$ cat config.mk
export PLATFORM = asap7
export DESIGN_NAME = sr_pulse_driver
export DESIGN_NICKNAME = d
export VERILOG_FILES = /design/src/rtl/sr_pulse_driver.sv
export SDC_FILE = /design/constraint.sdc
export NUM_CORES = 1
export LEC_CHECK = 0
export ABC_CLOCK_PERIOD_IN_PS = 280
export BUFFER_PORTS_ARGS = -buffer_cell BUFx2_ASAP7_75t_R
export CAP_MARGIN = 0
export CORE_ASPECT_RATIO = 0.7
export CORE_UTILIZATION = 55
export CORNER = BC
export DETAILED_ROUTE_END_ITERATION = 10
export HOLD_SLACK_MARGIN = 12.0
export PLACE_DENSITY = 0.8
export REMOVE_ABC_BUFFERS = 1
export SYNTH_ARGS = -nofsm -noshare
export SYNTH_HDL_FRONTEND = slang
export SYNTH_SLANG_ARGS = --single-unit
$ cat constraint.sdc
# times in ps, capacitances in fF
create_clock -name clk -period 280 [get_ports clk]
set_input_delay 70 -clock clk [delete_from_list [all_inputs] [get_ports clk]]
set_output_delay 70 -clock clk [all_outputs]
set_load 5 [all_outputs]
$ cat src/rtl/sr_pulse_driver.sv
// Command-side driver for a bank of set/reset storage cells: accepts set/clear commands,
// emits one width-controlled s/r pulse with enable, enforces a hold-off gap, tracks a shadow state.
module sr_pulse_driver #(
    parameter int N_CH           = 4,
    parameter int PULSE_W        = 4,
    parameter int GAP_W          = 2,
    parameter int SKIP_REDUNDANT = 1,
    localparam int IDX_W         = (N_CH > 1) ? $clog2(N_CH) : 1
) (
    input  logic             clk,
    input  logic             reset,
    input  logic             cmd_valid,
    output logic             cmd_ready,
    input  logic [IDX_W-1:0] cmd_idx,
    input  logic             cmd_set,
    output logic [N_CH-1:0]  s_o,
    output logic [N_CH-1:0]  r_o,
    output logic [N_CH-1:0]  en_o,
    output logic [N_CH-1:0]  shadow_o,
    output logic             busy,
    output logic             done,
    output logic             err
);

    localparam int PG_MAX  = (PULSE_W > GAP_W) ? PULSE_W : GAP_W;
    localparam int CNT_MAX = (PG_MAX > 1) ? PG_MAX : 1;
    localparam int CNT_W   = (CNT_MAX > 1) ? $clog2(CNT_MAX) : 1;

    typedef enum logic [1:0] {
        IDLE,
        PULSE,
        GAP
    } state_t;

    state_t            state_reg;
    logic [CNT_W-1:0]  cnt_reg;
    logic [N_CH-1:0]   s_reg;
    logic [N_CH-1:0]   r_reg;
    logic [N_CH-1:0]   en_reg;
    logic [N_CH-1:0]   shadow_reg;
    logic              busy_reg;
    logic              done_reg;
    logic              err_reg;

    // One-hot decode of the requested channel; all-zero means the index is out of range.
    logic [N_CH-1:0]   sel;
    logic              in_range;
    logic              redundant;

    generate
        for (genvar gi = 0; gi < N_CH; gi++) begin : g_dec
            assign sel[gi] = (cmd_idx == IDX_W'(gi));
        end
    endgenerate

    assign in_range  = |sel;
    assign redundant = ((|(shadow_reg & sel)) == cmd_set);

    always_ff @(posedge clk) begin
        if (reset) begin
            state_reg  <= IDLE;
            cnt_reg    <= '0;
            s_reg      <= '0;
            r_reg      <= '0;
            en_reg     <= '0;
            shadow_reg <= '0;
            busy_reg   <= 1'b0;
            done_reg   <= 1'b0;
            err_reg    <= 1'b0;
        end else begin
            done_reg <= 1'b0;
            err_reg  <= 1'b0;
            case (state_reg)
                IDLE: begin
                    if (cmd_valid) begin
                        if (!in_range) begin
                            err_reg <= 1'b1;
                        end else if ((SKIP_REDUNDANT != 0) && redundant) begin
                            done_reg <= 1'b1;
                        end else begin
                            // Only one of s/r is ever loaded, so 2'b11 cannot reach a cell.
                            state_reg  <= PULSE;
                            cnt_reg    <= CNT_W'(PULSE_W - 1);
                            s_reg      <= cmd_set ? sel : '0;
                            r_reg      <= cmd_set ? '0 : sel;
                            en_reg     <= sel;
                            shadow_reg <= cmd_set ? (shadow_reg | sel) : (shadow_reg & ~sel);
                            busy_reg   <= 1'b1;
                        end
                    end
                end
                PULSE: begin
                    if (cnt_reg == '0) begin
                        s_reg  <= '0;
                        r_reg  <= '0;
                        en_reg <= '0;
                        if (GAP_W == 0) begin
                            state_reg <= IDLE;
                            busy_reg  <= 1'b0;
                            done_reg  <= 1'b1;
                        end else begin
                            state_reg <= GAP;
                            cnt_reg   <= CNT_W'(GAP_W - 1);
                        end
                    end else begin
                        cnt_reg <= cnt_reg - 1'b1;
                    end
                end
                GAP: begin
                    if (cnt_reg == '0) begin
                        state_reg <= IDLE;
                        busy_reg  <= 1'b0;
                        done_reg  <= 1'b1;
                    end else begin
                        cnt_reg <= cnt_reg - 1'b1;
                    end
                end
                default: begin
                    state_reg <= IDLE;
                    s_reg     <= '0;
                    r_reg     <= '0;
                    en_reg    <= '0;
                    busy_reg  <= 1'b0;
                end
            endcase
        end
    end

    assign cmd_ready = (state_reg == IDLE);
    assign s_o       = s_reg;
    assign r_o       = r_reg;
    assign en_o      = en_reg;
    assign shadow_o  = shadow_reg;
    assign busy      = busy_reg;
    assign done      = done_reg;
    assign err       = err_reg;

endmodule

### Word-level counts from Yosys, hierarchy flattened

Index checks and enable logic that the tools add are counted.

* register bits: 23
* input port bits: 6

* reduce and logical (&&, ||, !) cells: 12
* bitwise operators: 9
* $add $sub $neg: 1
* equality and inequality tests: 12
* muxes and demuxes: 39

Operators with widths (number)
* $mux W4: 13
* $pmux W4 S3: 3
* $mux W2: 10
* $reduce_and A5 Y1: 4
* $pmux W2 S3: 2
* $ne A2 B2 Y1 const B: 5
* $mux W1: 9
* $and A4 B4 Y4: 2
* $reduce_or A4 Y1: 2
* $eq A2 B2 Y1 const B: 3
* $logic_not A2 Y1: 3
* $not A1 Y1: 5
* $eq A2 B1 Y1 const B: 2
* $not A4 Y4: 1
* $or A4 B4 Y4: 1
* $reduce_and A4 Y1: 1
* $pmux W1 S3: 1
* $reduce_bool A3 Y1: 1
* $reduce_or A3 Y1: 1
* $ne A2 B1 Y1 const B: 1
* $pmux W1 S2: 1
* $sub A2 B1 Y2 const B: 1
* $eq A1 B1 Y1: 1

### Longest topological paths before layout

Gate-level depths: netlist (run 1).

* depth after elaboration: 8
* depth in mapped cells: 8

### Worst setup path after synthesis (run 1)

OpenSTA, ideal clock, no wires.

* kind: input to register
* from: input cmd_idx[0]
* to: register r_reg[0] (netlist: r_o[0])
* setup slack: 53.7 ps
* data required time: 264.7 ps
* setup time: 15.3 ps
* path buffers: 2
* stages: 8
* arrival: 211.0 ps
* cells stage by stage: BUFx6f NAND2x1 OA211x2 OA21x2 NOR3x2 BUFx12f AND3x1 AO221x2

* word-level cells in the longest chain between the ends: 6
* elaborated cells between the ends (all ways): 16

Ends and longest elaborated chain
* start: declaration: RTL line 14 `input logic [IDX_W-1:0] cmd_idx,`
* $eq A2 B1 Y1 (tied with other cells): RTL line 52 `assign sel[gi] = (cmd_idx == IDX_W'(gi));`
* $and A4 B4 Y4 or $mux W4 (tied branches): RTL line 57, 85
* $reduce_or A4 Y1 or $mux W4 (tied branches): RTL line 57, 78
* $eq A1 B1 Y1 or $mux W4 (tied branches): RTL line 57, 76
* $ne A2 B2 Y1 (no source line) or $mux W4 (tied branches)
* $reduce_and A5 Y1 (no source line) or $pmux W4 S3 (tied branches)
* end signal: assignment: RTL line 85 `r_reg <= cmd_set ? '0 : sel;`
* end: declaration: RTL line 38 `logic [N_CH-1:0] r_reg;`

Parallel ways exist; a longest one is shown, timed or not. The select of a mux whose other input is x is not followed.
A chain may end at the register's enable or synchronous reset.

### Worst setup path after layout (run 1)

* from: register state_reg[1]
* to: output cmd_ready

* word-level cells in the longest chain between the ends: 1

Ends and longest elaborated chain
* start: declaration: RTL line 35 `state_t state_reg;`
* start signal: assignment: RTL line 61 `state_reg <= IDLE;`
* start signal: assignment: RTL line 82 `state_reg <= PULSE;`
* start signal: assignment: RTL line 98 `state_reg <= IDLE;`
* $logic_not A2 Y1: RTL line 129 `assign cmd_ready = (state_reg == IDLE);`
* end: declaration: RTL line 13 `output logic cmd_ready,`

Every way passes these cells.

==> results of run 1 <==
[report_power, final]
part	total (mW)	internal (mW)	leakage (nW)	switching, mW
clock network	0.0493	0.0147	0.130	0.0346
logic	0.0790	0.0314	8.47	0.0476
registers	0.137	0.129	3.61	0.00863
total	0.266	0.175	12.2	0.0909
[final cells by class]
type | instances | area share
tie | 1 | 0.00216
sequential | 22 | 0.316
timing repair buffer | 24 | 0.0862
inverter | 28 | 0.0625
clock buffer | 3 | 0.0108
tap | 34 | 0.0489
multi-input combinational | 85 | 0.473
[layout by cell type (no fill, tap or decap), types with 2 or more instances in the layout]
cell	n
INVx1	27
BUFx2	27
DFFHQNx1	22
AND3x1	10
NOR2x1	10
AO21x1	9
NAND2x1	6
AND4x2	6
AO221x1	6
OA211x2	5
OA21x2	4
AND2x2	4
AOI21x1	3
OR2x2	3
OAI22x1	3
AOI211x1	3
NOR3x2	2
OR2x4	2
OR3x4	2
NAND2x2	2
[worst max path at each step]
stage / end / slack, ps / startpoint / cells after the start
detailed placement: s_o[0] / 31 / cmd_idx[0] / 7
CTS: cmd_ready / 19 / state_reg[1] / 3
finish: cmd_ready / 20 / state_reg[1] / 3
floorplan: s_o[3] / 59 / cmd_idx[1] / 6
global placement: s_o[0] / 34 / cmd_idx[0] / 7
global route: cmd_ready / 10 / state_reg[1] / 3
[logic make-up after synthesis]
family	share of synthesized area
flops	0.348
compound gates	0.246
buf+inv	0.130
simple gates	0.274
other cells	0.00237
[per-stage QoR]
stage          power [mW]  setup WS, ps
2_1_floorplan       0.204          58.9
3_3_place_gp        0.220          33.8
3_5_place_dp        0.221          31.0
4_1_cts             0.267          19.2
5_1_grt             0.273          10.0
6_report            0.266          19.9
[per-layer routing]
layer / vias to the layer above / routed length (µm) / track usage
M7: - / 0 / 0
M6: 0 / 0 / 0
M5: 0 / 11 / 0.0187
M4: 15 / 30 / 0.0252
M3: 81 / 141 / 0.120
M2: 694 / 138 / 0.173
M1: 524 / - / -
[critical path, stage by stage (launching register included)]
cell and delay [ps]:
DFFHQNx1 60, NAND2x1 30, INVx1 34, BUFx2 30
==> results by group, run 1 <==
Clock tree
  • CTS buffer count: 3
  • H-tree Lvls: 1
  • Hold buffer count at cts: 0
  • Clock Path Buffers: 2
  • Clock Latency Late Sink: ~35 ps
  • Root buffer cell: BUFx2
  • Post-CTS sizing: 0
  • Clock Pin Slew Worst Setup and Hold Paths: around 27 ps
  • CTS tree: done
  • Post-CTS setup repair buffer count: 0
  • Clk sinks: 22

Logic synthesis
  • Syn Area/Cell: between 0.1 and 0.15 µm²
  • Register area share after synthesis: 0.348
  • Synth Cell Area: ~18 µm²
  • Synth top area share: 0.348
  • Area contributors post-synth: DFFHQNx1 (35%), INVx1 (6.4%), AND3x1 (4.7%), AO221x1 (4.7%), NOR2x1 (4.7%)
  • Number of distinct library cells after synthesis: 33
  • Syn Inst Count: about 150
  • Synth Register Bits: 22
  • Yosys warnings: 1
  • Async S/R FF share, synth: 0
  • Top cells by count, synth: INVx1 (27), DFFHQNx1 (22), AND3x1 (10), NOR2x1 (10), AO21x1 (9)
  • Most frequent cell after synthesis: INVx1
  • Post-synth top flop: DFFHQNx1
  • Largest area contributor in the netlist: DFFHQNx1

Layout
  • Share of cells above drive strength 1: 0.368
  • Register Area: roughly 6.4 µm²
  • Final Core Density: 0.645
  • Synth-to-layout area growth: 9.95%
  • Fillers: 166
  • Finished Cell Area: a little over 20 µm²
  • Nets: about 170
  • Multi-input gate area: 9.61 µm²
  • Post-Layout Cell Count: between 150 and 200
  • Antenna Diode Count: 0

Drt
  • Starting DRT DRC Count: 35
  • DRT Pass-1 Iters: 2
  • Post-route ant nets: 0
  • Final WL: between 300 and 400 µm
  • Vias per cell: approximately 6.7
  • Vias: approximately 1300
  • Residual DRC count: 0
  • WL/cell: 1.63 µm

STA
  • FMAX: a little under 4000 MHz
  • Worst slew margin: 0.808
  • Final Setup Violations: 0
  • Max-slew violations: 0
  • Tcrit/Tclk final: 0.929
  • Min Hold Slack: 36.4 ps
  • Hold Violations, Final: 0
  • Worst Skew: ~2.9 ps
  • Tmin final: roughly 260 ps
  • Worst slew pin tran: roughly 61 ps
  • Post-Route Setup TNS: 0 ps
  • RSZ-0062 raised after global routing: no

Floorplan
  • Standard-cell rows: 17
  • Die Area: ~60 µm²
  • Initial core utilization: 0.586
  • Die width: 8.92 µm
  • IO Pins: 26
  • Die height: between 6 and 7 µm
  • Core area: 31.5 µm²

Hold path
  • Hold/Removal Path Class: register to register
  • Worst Hold Launch: en_o[3]
  • Hold EP: en_o[3]
  • Worst hold stages: 1

GRT
  • Tot GR Track Use: 0.0685
  • Largest net degree at the start of global routing: 18
  • Grt ovf: 0
  • Number of global-route vias before repair: ~1200
  • First-pass GRT wire length: approximately 550 µm

Critical path
  • CP Max Fanout: 12
  • Worst Setup End Kind: output port
  • Worst Setup Start Kind: register
  • FF-to-FF path depth: 6
  • Worst r2r src: shadow_o[3]
  • RR Endpoint: r_o[3]
  • CP Data Arrival Time: around 190 ps
  • Crit Path Category: register to output port
  • Worst Path Required: around 210 ps
  • R2R setup slack: ~75 ps

Outcome
  • Status: completed

Placed design
  • Post-DP Area: 20.1 µm²
  • Post-DP HPWL: 252 µm
  • Placed insts: about 190
  • IO buf count: 24
  • Gpl congestion: approximately 0.5

Power and ir drop
  • P_leak: between 10 and 15 nW
  • Peak VDD IR: around 0.0027 V
  • Pwr per Cell Area: 13100 mW/mm²

Job
  • Max Cap Viol: 0
Power figures use the tool's default switching activity.
==> run 2, diff against run 1 <==
CTS_CLUSTER_SIZE = 25   (was not set)
GPL_TIMING_DRIVEN = 0   (was not set)
PLACE_DENSITY = 0.84   (was 0.8)
==> run 2 against run 1 <==
Register-to-register slack is essentially flat. Die area is the same. Design area rose by 0.57%. Core utilization rose by 0.37 points. Power grew 3.8%. Global-route usage rose by 0.092 points. Sequential cell count unchanged. Sequential share of layout area is 0.18 points lower. Setup slack better by 0.065 ps. Cell count rose by 0.51%. Clock skew rose by 0.11 ps.
==> results by group, run 2 (same netlist as run 1, synthesis figures left out) <==
Outcome
  • Status: completed

Clock tree
  • H-tree Lvls: 1 (unchanged)
  • Hold buffer count at cts: 0 (unchanged)
  • Post-CTS sizing: 0 (unchanged)
  • Clock Pin Slew Worst Setup and Hold Paths: 28 ps (about the same)
  • Clock Latency Late Sink: 35 ps (about the same)
  • CTS tree: done
  • Root buffer cell: BUFx2
  • Clk sinks: 22 (unchanged)
  • Clock Path Buffers: 2 (unchanged)
  • Post-CTS setup repair buffer count: 0 (unchanged)
  • CTS buffer count: 3 (unchanged)

Critical path
  • Worst Setup End Kind: output port
  • CP Data Arrival Time: 190 ps (about the same)
  • CP Max Fanout: 12 (unchanged)
  • Worst Setup Start Kind: register
  • Crit Path Category: register to output port
  • Worst Path Required: 210 ps (about the same)

STA
  • Worst slew margin: 0.803 (-0.00565)
  • Max-slew violations: 0 (unchanged)
  • Tcrit/Tclk final: 0.929 (about the same)
  • RSZ-0062 raised after global routing: no
  • FMAX: 3840 MHz (about the same)
  • Hold Violations, Final: 0 (unchanged)
  • Worst slew pin tran: 63.2 ps (+1.81 ps)
  • Worst Skew: 2.99 ps (+0.110 ps)
  • Final Worst Setup Slack: 19.9 ps (+0.0645 ps)
  • Final Setup Violations: 0 (unchanged)
  • Post-Route Setup TNS: 0 ps (unchanged)
  • Tmin final: 260 ps (-0.0645 ps)

Layout
  • Synth-to-layout area growth: 10.6%
  • Nets: 171 (unchanged)
  • Post-Layout Cell Count: 198 (+0.51%)
  • Most frequent cells in the layout: INVx1 (27), BUFx2 (27), DFFHQNx1 (22)
  • Share of cells above drive strength 1: 0.372 (+0.00385)
  • Antenna Diode Count: 0 (unchanged)

Drt
  • Vias per cell: 6.39 (-4.1%)
  • Residual DRC count: 0 (unchanged)
  • DRT Pass-1 Iters: 4 (+2)
  • Starting DRT DRC Count: 41 (+17%)
  • Vias: 1266 (-3.7%)
  • Post-route ant nets: 0 (unchanged)
  • Final WL: 325 µm (+0.93%)
  • WL/cell: 1.64 µm (+0.42%)

Job
  • Max Cap Viol: 0 (unchanged)

Floorplan
  • Standard-cell rows: 17 (unchanged)
  • IO Pins: 26 (unchanged)
  • Die Area: 61.1 µm² (unchanged)
  • Initial core utilization: 0.586 (unchanged)
  • Die width: 8.92 µm (unchanged)
  • Die height: 6.85 µm (unchanged)
  • Core area: 31.5 µm² (unchanged)

GRT
  • Largest net degree at the start of global routing: 18 (unchanged)
  • Grt ovf: 0 (unchanged)
  • First-pass GRT wire length: 554 µm (+0.18%)
  • Tot GR Track Use: 0.0694 (+0.000920)
  • Number of global-route vias before repair: 1235 (-0.72%)

Power and ir drop
  • Pwr per Cell Area: 13500 mW/mm² (+3.3%)
  • Peak VDD IR: 0.00306 V (+14%)
  • P_leak: 12.3 nW (+0.71%)

Placed design
  • Pre-CTS setup slack: 29.8 ps (-1.20 ps)
  • Gpl congestion: 0.497 (+1.4%)
  • IO buf count: 24 (unchanged)
  • Placed insts: 194 (unchanged)
  • Post-DP HPWL: 258 µm (+2.6%)

Hold path
  • Hold/Removal Path Class: register to register
## run 2: where the power goes
group | total, mW | leakage, nW | switching, mW | internal (mW)
Combinational | 0.0789 | 8.47 | 0.0475 | 0.0314
Clock | 0.0598 | 0.217 | 0.0366 | 0.0232
Sequential | 0.137 | 3.61 | 0.00849 | 0.129
Total | 0.276 | 12.3 | 0.0926 | 0.183
## run 2: layout make-up
class / instances / area [µm²]
sequential: 22 / 6.42
tap: 34 / 0.991
multi-input combinational: 85 / 9.61
inverter: 28 / 1.27
timing repair buffer: 24 / 1.75
fill: 180 / 11.1
clock buffer: 4 / 0.335
tie: 1 / 0.0437
## run 2: worst max-delay path, cell delays in order, from the launching register on
cell	delay, ps
DFFHQNx1	59
NAND2x1	29
INVx1	34
BUFx2	30
## run 2: worst paths after layout
check	start	end	slack (ps)	depth (start not counted)
worst max-delay path	state_reg[1]	cmd_ready	20	3
worst max register to register	state_reg[0]	s_o[3]	74	5
worst min register to register	en_o[0]	en_o[0]	37	1
worst min-delay path	en_o[0]	en_o[0]	37	1
## run 2: stage by stage
stage | hold slack, ps | total power, mW | instance area (µm²) | utilization
floorplan | 34.2 | 0.204 | 17.3 | -
global placement | 35.3 | 0.220 | 20.1 | 0.638
detailed placement | 35.8 | 0.221 | 20.1 | 0.638
CTS | 37.1 | 0.277 | 20.4 | 0.648
global route | 38.1 | 0.283 | 20.4 | 0.648
finish | 37.0 | 0.276 | 20.4 | 0.648
## run 2: metal layers
metal  GRT usage  wire [µm]  vias to the layer above
M1             -          -                      525
M2         0.157        128                      642
M3         0.133        148                       84
M4        0.0361         40                       15
M5        0.0132          8                        0
M6             0          0                        0
M7             0          0                        -
==> run 3, diff against run 2 <==
ABC_CLOCK_PERIOD_IN_PS = 337   (was 280)
CORE_UTILIZATION = 60   (was 55)
PLACE_DENSITY = 0.9   (was 0.84)
clock period = 337 ps   (was 280 ps; I/O delays follow)
==> run 3 against run 2 <==
Sequential power decreased by 17%. Core utilization increased by 6.7 points. Combinational power decreased by 17%. Register-to-register slack improved by 59 ps. Sequential share of layout area increased by 0.090 points. First-iteration DRC count increased by 4.9%. Critical path type unchanged. Count of clock-buffer cells in the layout unchanged. Critical endpoint unchanged. Critical path depth unchanged. Largest power group unchanged. Sequential cell count unchanged. Cell count decreased by 1.0%. Via count increased by 3.4%.
==> results by group, run 3 (same netlist as run 1, synthesis figures left out) <==
Power and ir drop
  • P_sw: 0.0781 mW (-16%)
  • Combinational group share of total power: 0.284 (-0.002)
  • Flop pwr share: 0.495 (-0.002)
  • Peak VDD IR: 0.00196 V (-36%)
  • P_leak: 12.3 nW (unchanged)
  • Switching Fraction: 0.339 (+0.00318)
  • Clk pwr share: 0.221 (+0.004)
  • Int Power: 0.152 mW (-17%)
  • Pwr per Cell Area: 11300 mW/mm² (-16%)

GRT
  • Number of global-route vias before repair: 1251 (+1.3%)
  • Largest net degree at the start of global routing: 18 (unchanged)
  • Grt ovf: 0 (unchanged)
  • First-pass GRT wire length: 542 µm (-2.2%)
  • Tot GR Track Use: 0.0737 (+0.00432)

Layout
  • Antenna Diode Count: 0 (unchanged)
  • Synth-to-layout area growth: 10.3%
  • Share of cells above drive strength 1: 0.372 (unchanged)
  • Nets: 171 (unchanged)
  • Final Core Density: 0.715 (+0.0667)
  • Most frequent cells in the layout: INVx1 (27), BUFx2 (27), DFFHQNx1 (22)

STA
  • Max-slew violations: 0 (unchanged)
  • Worst slew margin: 0.804 (+0.00131)
  • Hold Violations, Final: 0 (unchanged)
  • Worst Skew: 3.09 ps (+0.102 ps)
  • Tmin final: between 200 and 300 ps
  • Post-Route Setup TNS: 0 ps (unchanged)
  • FMAX: around 3600 MHz
  • RSZ-0062 raised after global routing: no
  • Tcrit/Tclk final: 0.814
  • Worst slew pin tran: 62.8 ps (-0.420 ps)
  • Final Setup Violations: 0 (unchanged)

Clock tree
  • Post-CTS sizing: 0 (unchanged)
  • CTS buffer count: 3 (unchanged)
  • Clock Pin Slew Worst Setup and Hold Paths: 28 ps (about the same)
  • H-tree Lvls: 1 (unchanged)
  • Root buffer cell: BUFx2
  • Clock Path Buffers: 2 (unchanged)
  • Clk sinks: 22 (unchanged)
  • Post-CTS setup repair buffer count: 0 (unchanged)
  • Clock Latency Late Sink: 36 ps (about the same)
  • CTS tree: done
  • Hold buffer count at cts: 0 (unchanged)

Floorplan
  • Initial core utilization: 0.649 (+0.0622)
  • Die Area: 57.3 µm² (-6.2%)
  • Die width: 8.63 µm (-3.3%)
  • Core area: 28.5 µm² (-9.6%)
  • Die height: 6.64 µm (-3.0%)
  • Standard-cell rows: 16 (-1)
  • IO Pins: 26 (unchanged)

Placed design
  • Gpl congestion: 0.493 (-0.72%)
  • Post-DP HPWL: 246 µm (-4.6%)
  • IO buf count: 24 (unchanged)

Drt
  • M2 WL: 121 µm (-5.5%)
  • Routed length on M3: 146 µm (-1.4%)
  • WL/cell: 1.62 µm (-1.2%)
  • Starting DRT DRC Count: 43 (+4.9%)
  • Residual DRC count: 0 (unchanged)
  • Final WL: 318 µm (-2.2%)
  • M4 Routed Length: 36 µm (-10%)
  • Vias: 1309 (+3.4%)
  • Post-route ant nets: 0 (unchanged)
  • DRT Pass-1 Iters: 4 (unchanged)
  • Top Metal Used: M5
  • Vias per cell: 6.68 (+4.5%)

Critical path
  • Worst Setup Start Kind: register
  • CP Max Fanout: 12 (unchanged)
  • CP Data Arrival Time: 190 ps (about the same)
  • CP max stage cell: DFFHQNx1
  • Crit path largest cell delay: 60 ps (about the same)
  • Worst Path Required: 253 ps (+43 ps)
  • Worst Setup End Kind: output port
  • Crit Path Category: register to output port
  • CP top delay family: buffers and inverters
  • Crit path buffers/inverters: 2 (unchanged)
  • Critical path cell sequence: NAND2x1 > INVx1 > BUFx2

Job
  • Max Cap Viol: 0 (unchanged)

Hold path
  • Hold/Removal Path Class: register to register

Outcome
  • Status: completed
## run 3: through the flow
stage                     cell area, µm²  std cells  worst slack [ps]  power, mW  hold WS [ps]
after global routing                20.4        196              53.3      0.237          37.3
after detailed placement            20.0        192              73.8      0.183          35.4
after floorplan                     17.3        136               102      0.170          34.2
after CTS                           20.4        196              62.9      0.231          36.8
after global placement              20.0        192              74.6      0.182          35.2
final                               20.4        196              62.6      0.230          36.8
## run 3: cell type report
type	count	area [µm²]
clock buffer	4	0.335
fill	155	8.11
inverter	28	1.27
multi-input combinational	85	9.61
sequential	22	6.42
tap	32	0.933
tie	1	0.0437
timing repair buffer	24	1.75
## run 3: power by group through the flow
stage / logic, mW / registers, mW / clock network, mW
4_1_cts: 0.0654 / 0.114 / 0.0511
6_report: 0.0654 / 0.114 / 0.0509
5_1_grt: 0.0680 / 0.115 / 0.0546
3_5_place_dp: 0.0652 / 0.118 / 0
2_1_floorplan: 0.0526 / 0.117 / 0
3_3_place_gp: 0.0646 / 0.118 / 0
## run 3: metal layers
| layer | vias up | global-route usage |
|---|---|---|
| M6 | 0 | 0 |
| M3 | 84 | 0.143 |
| M4 | 18 | 0.0290 |
| M1 | 525 | - |
| M5 | 0 | 0.0278 |
| M7 | - | 0 |
| M2 | 682 | 0.161 |
## run 3: final timing paths
path	start	endpoint	slack (ps)	cells past startpoint
worst max-delay path	state_reg[1]	cmd_ready	63	3
worst min-delay path	en_o[1]	en_o[1]	37	1
worst max register to register	shadow_o[3]	s_o[0]	134	6
worst min register to register	en_o[1]	en_o[1]	37	1
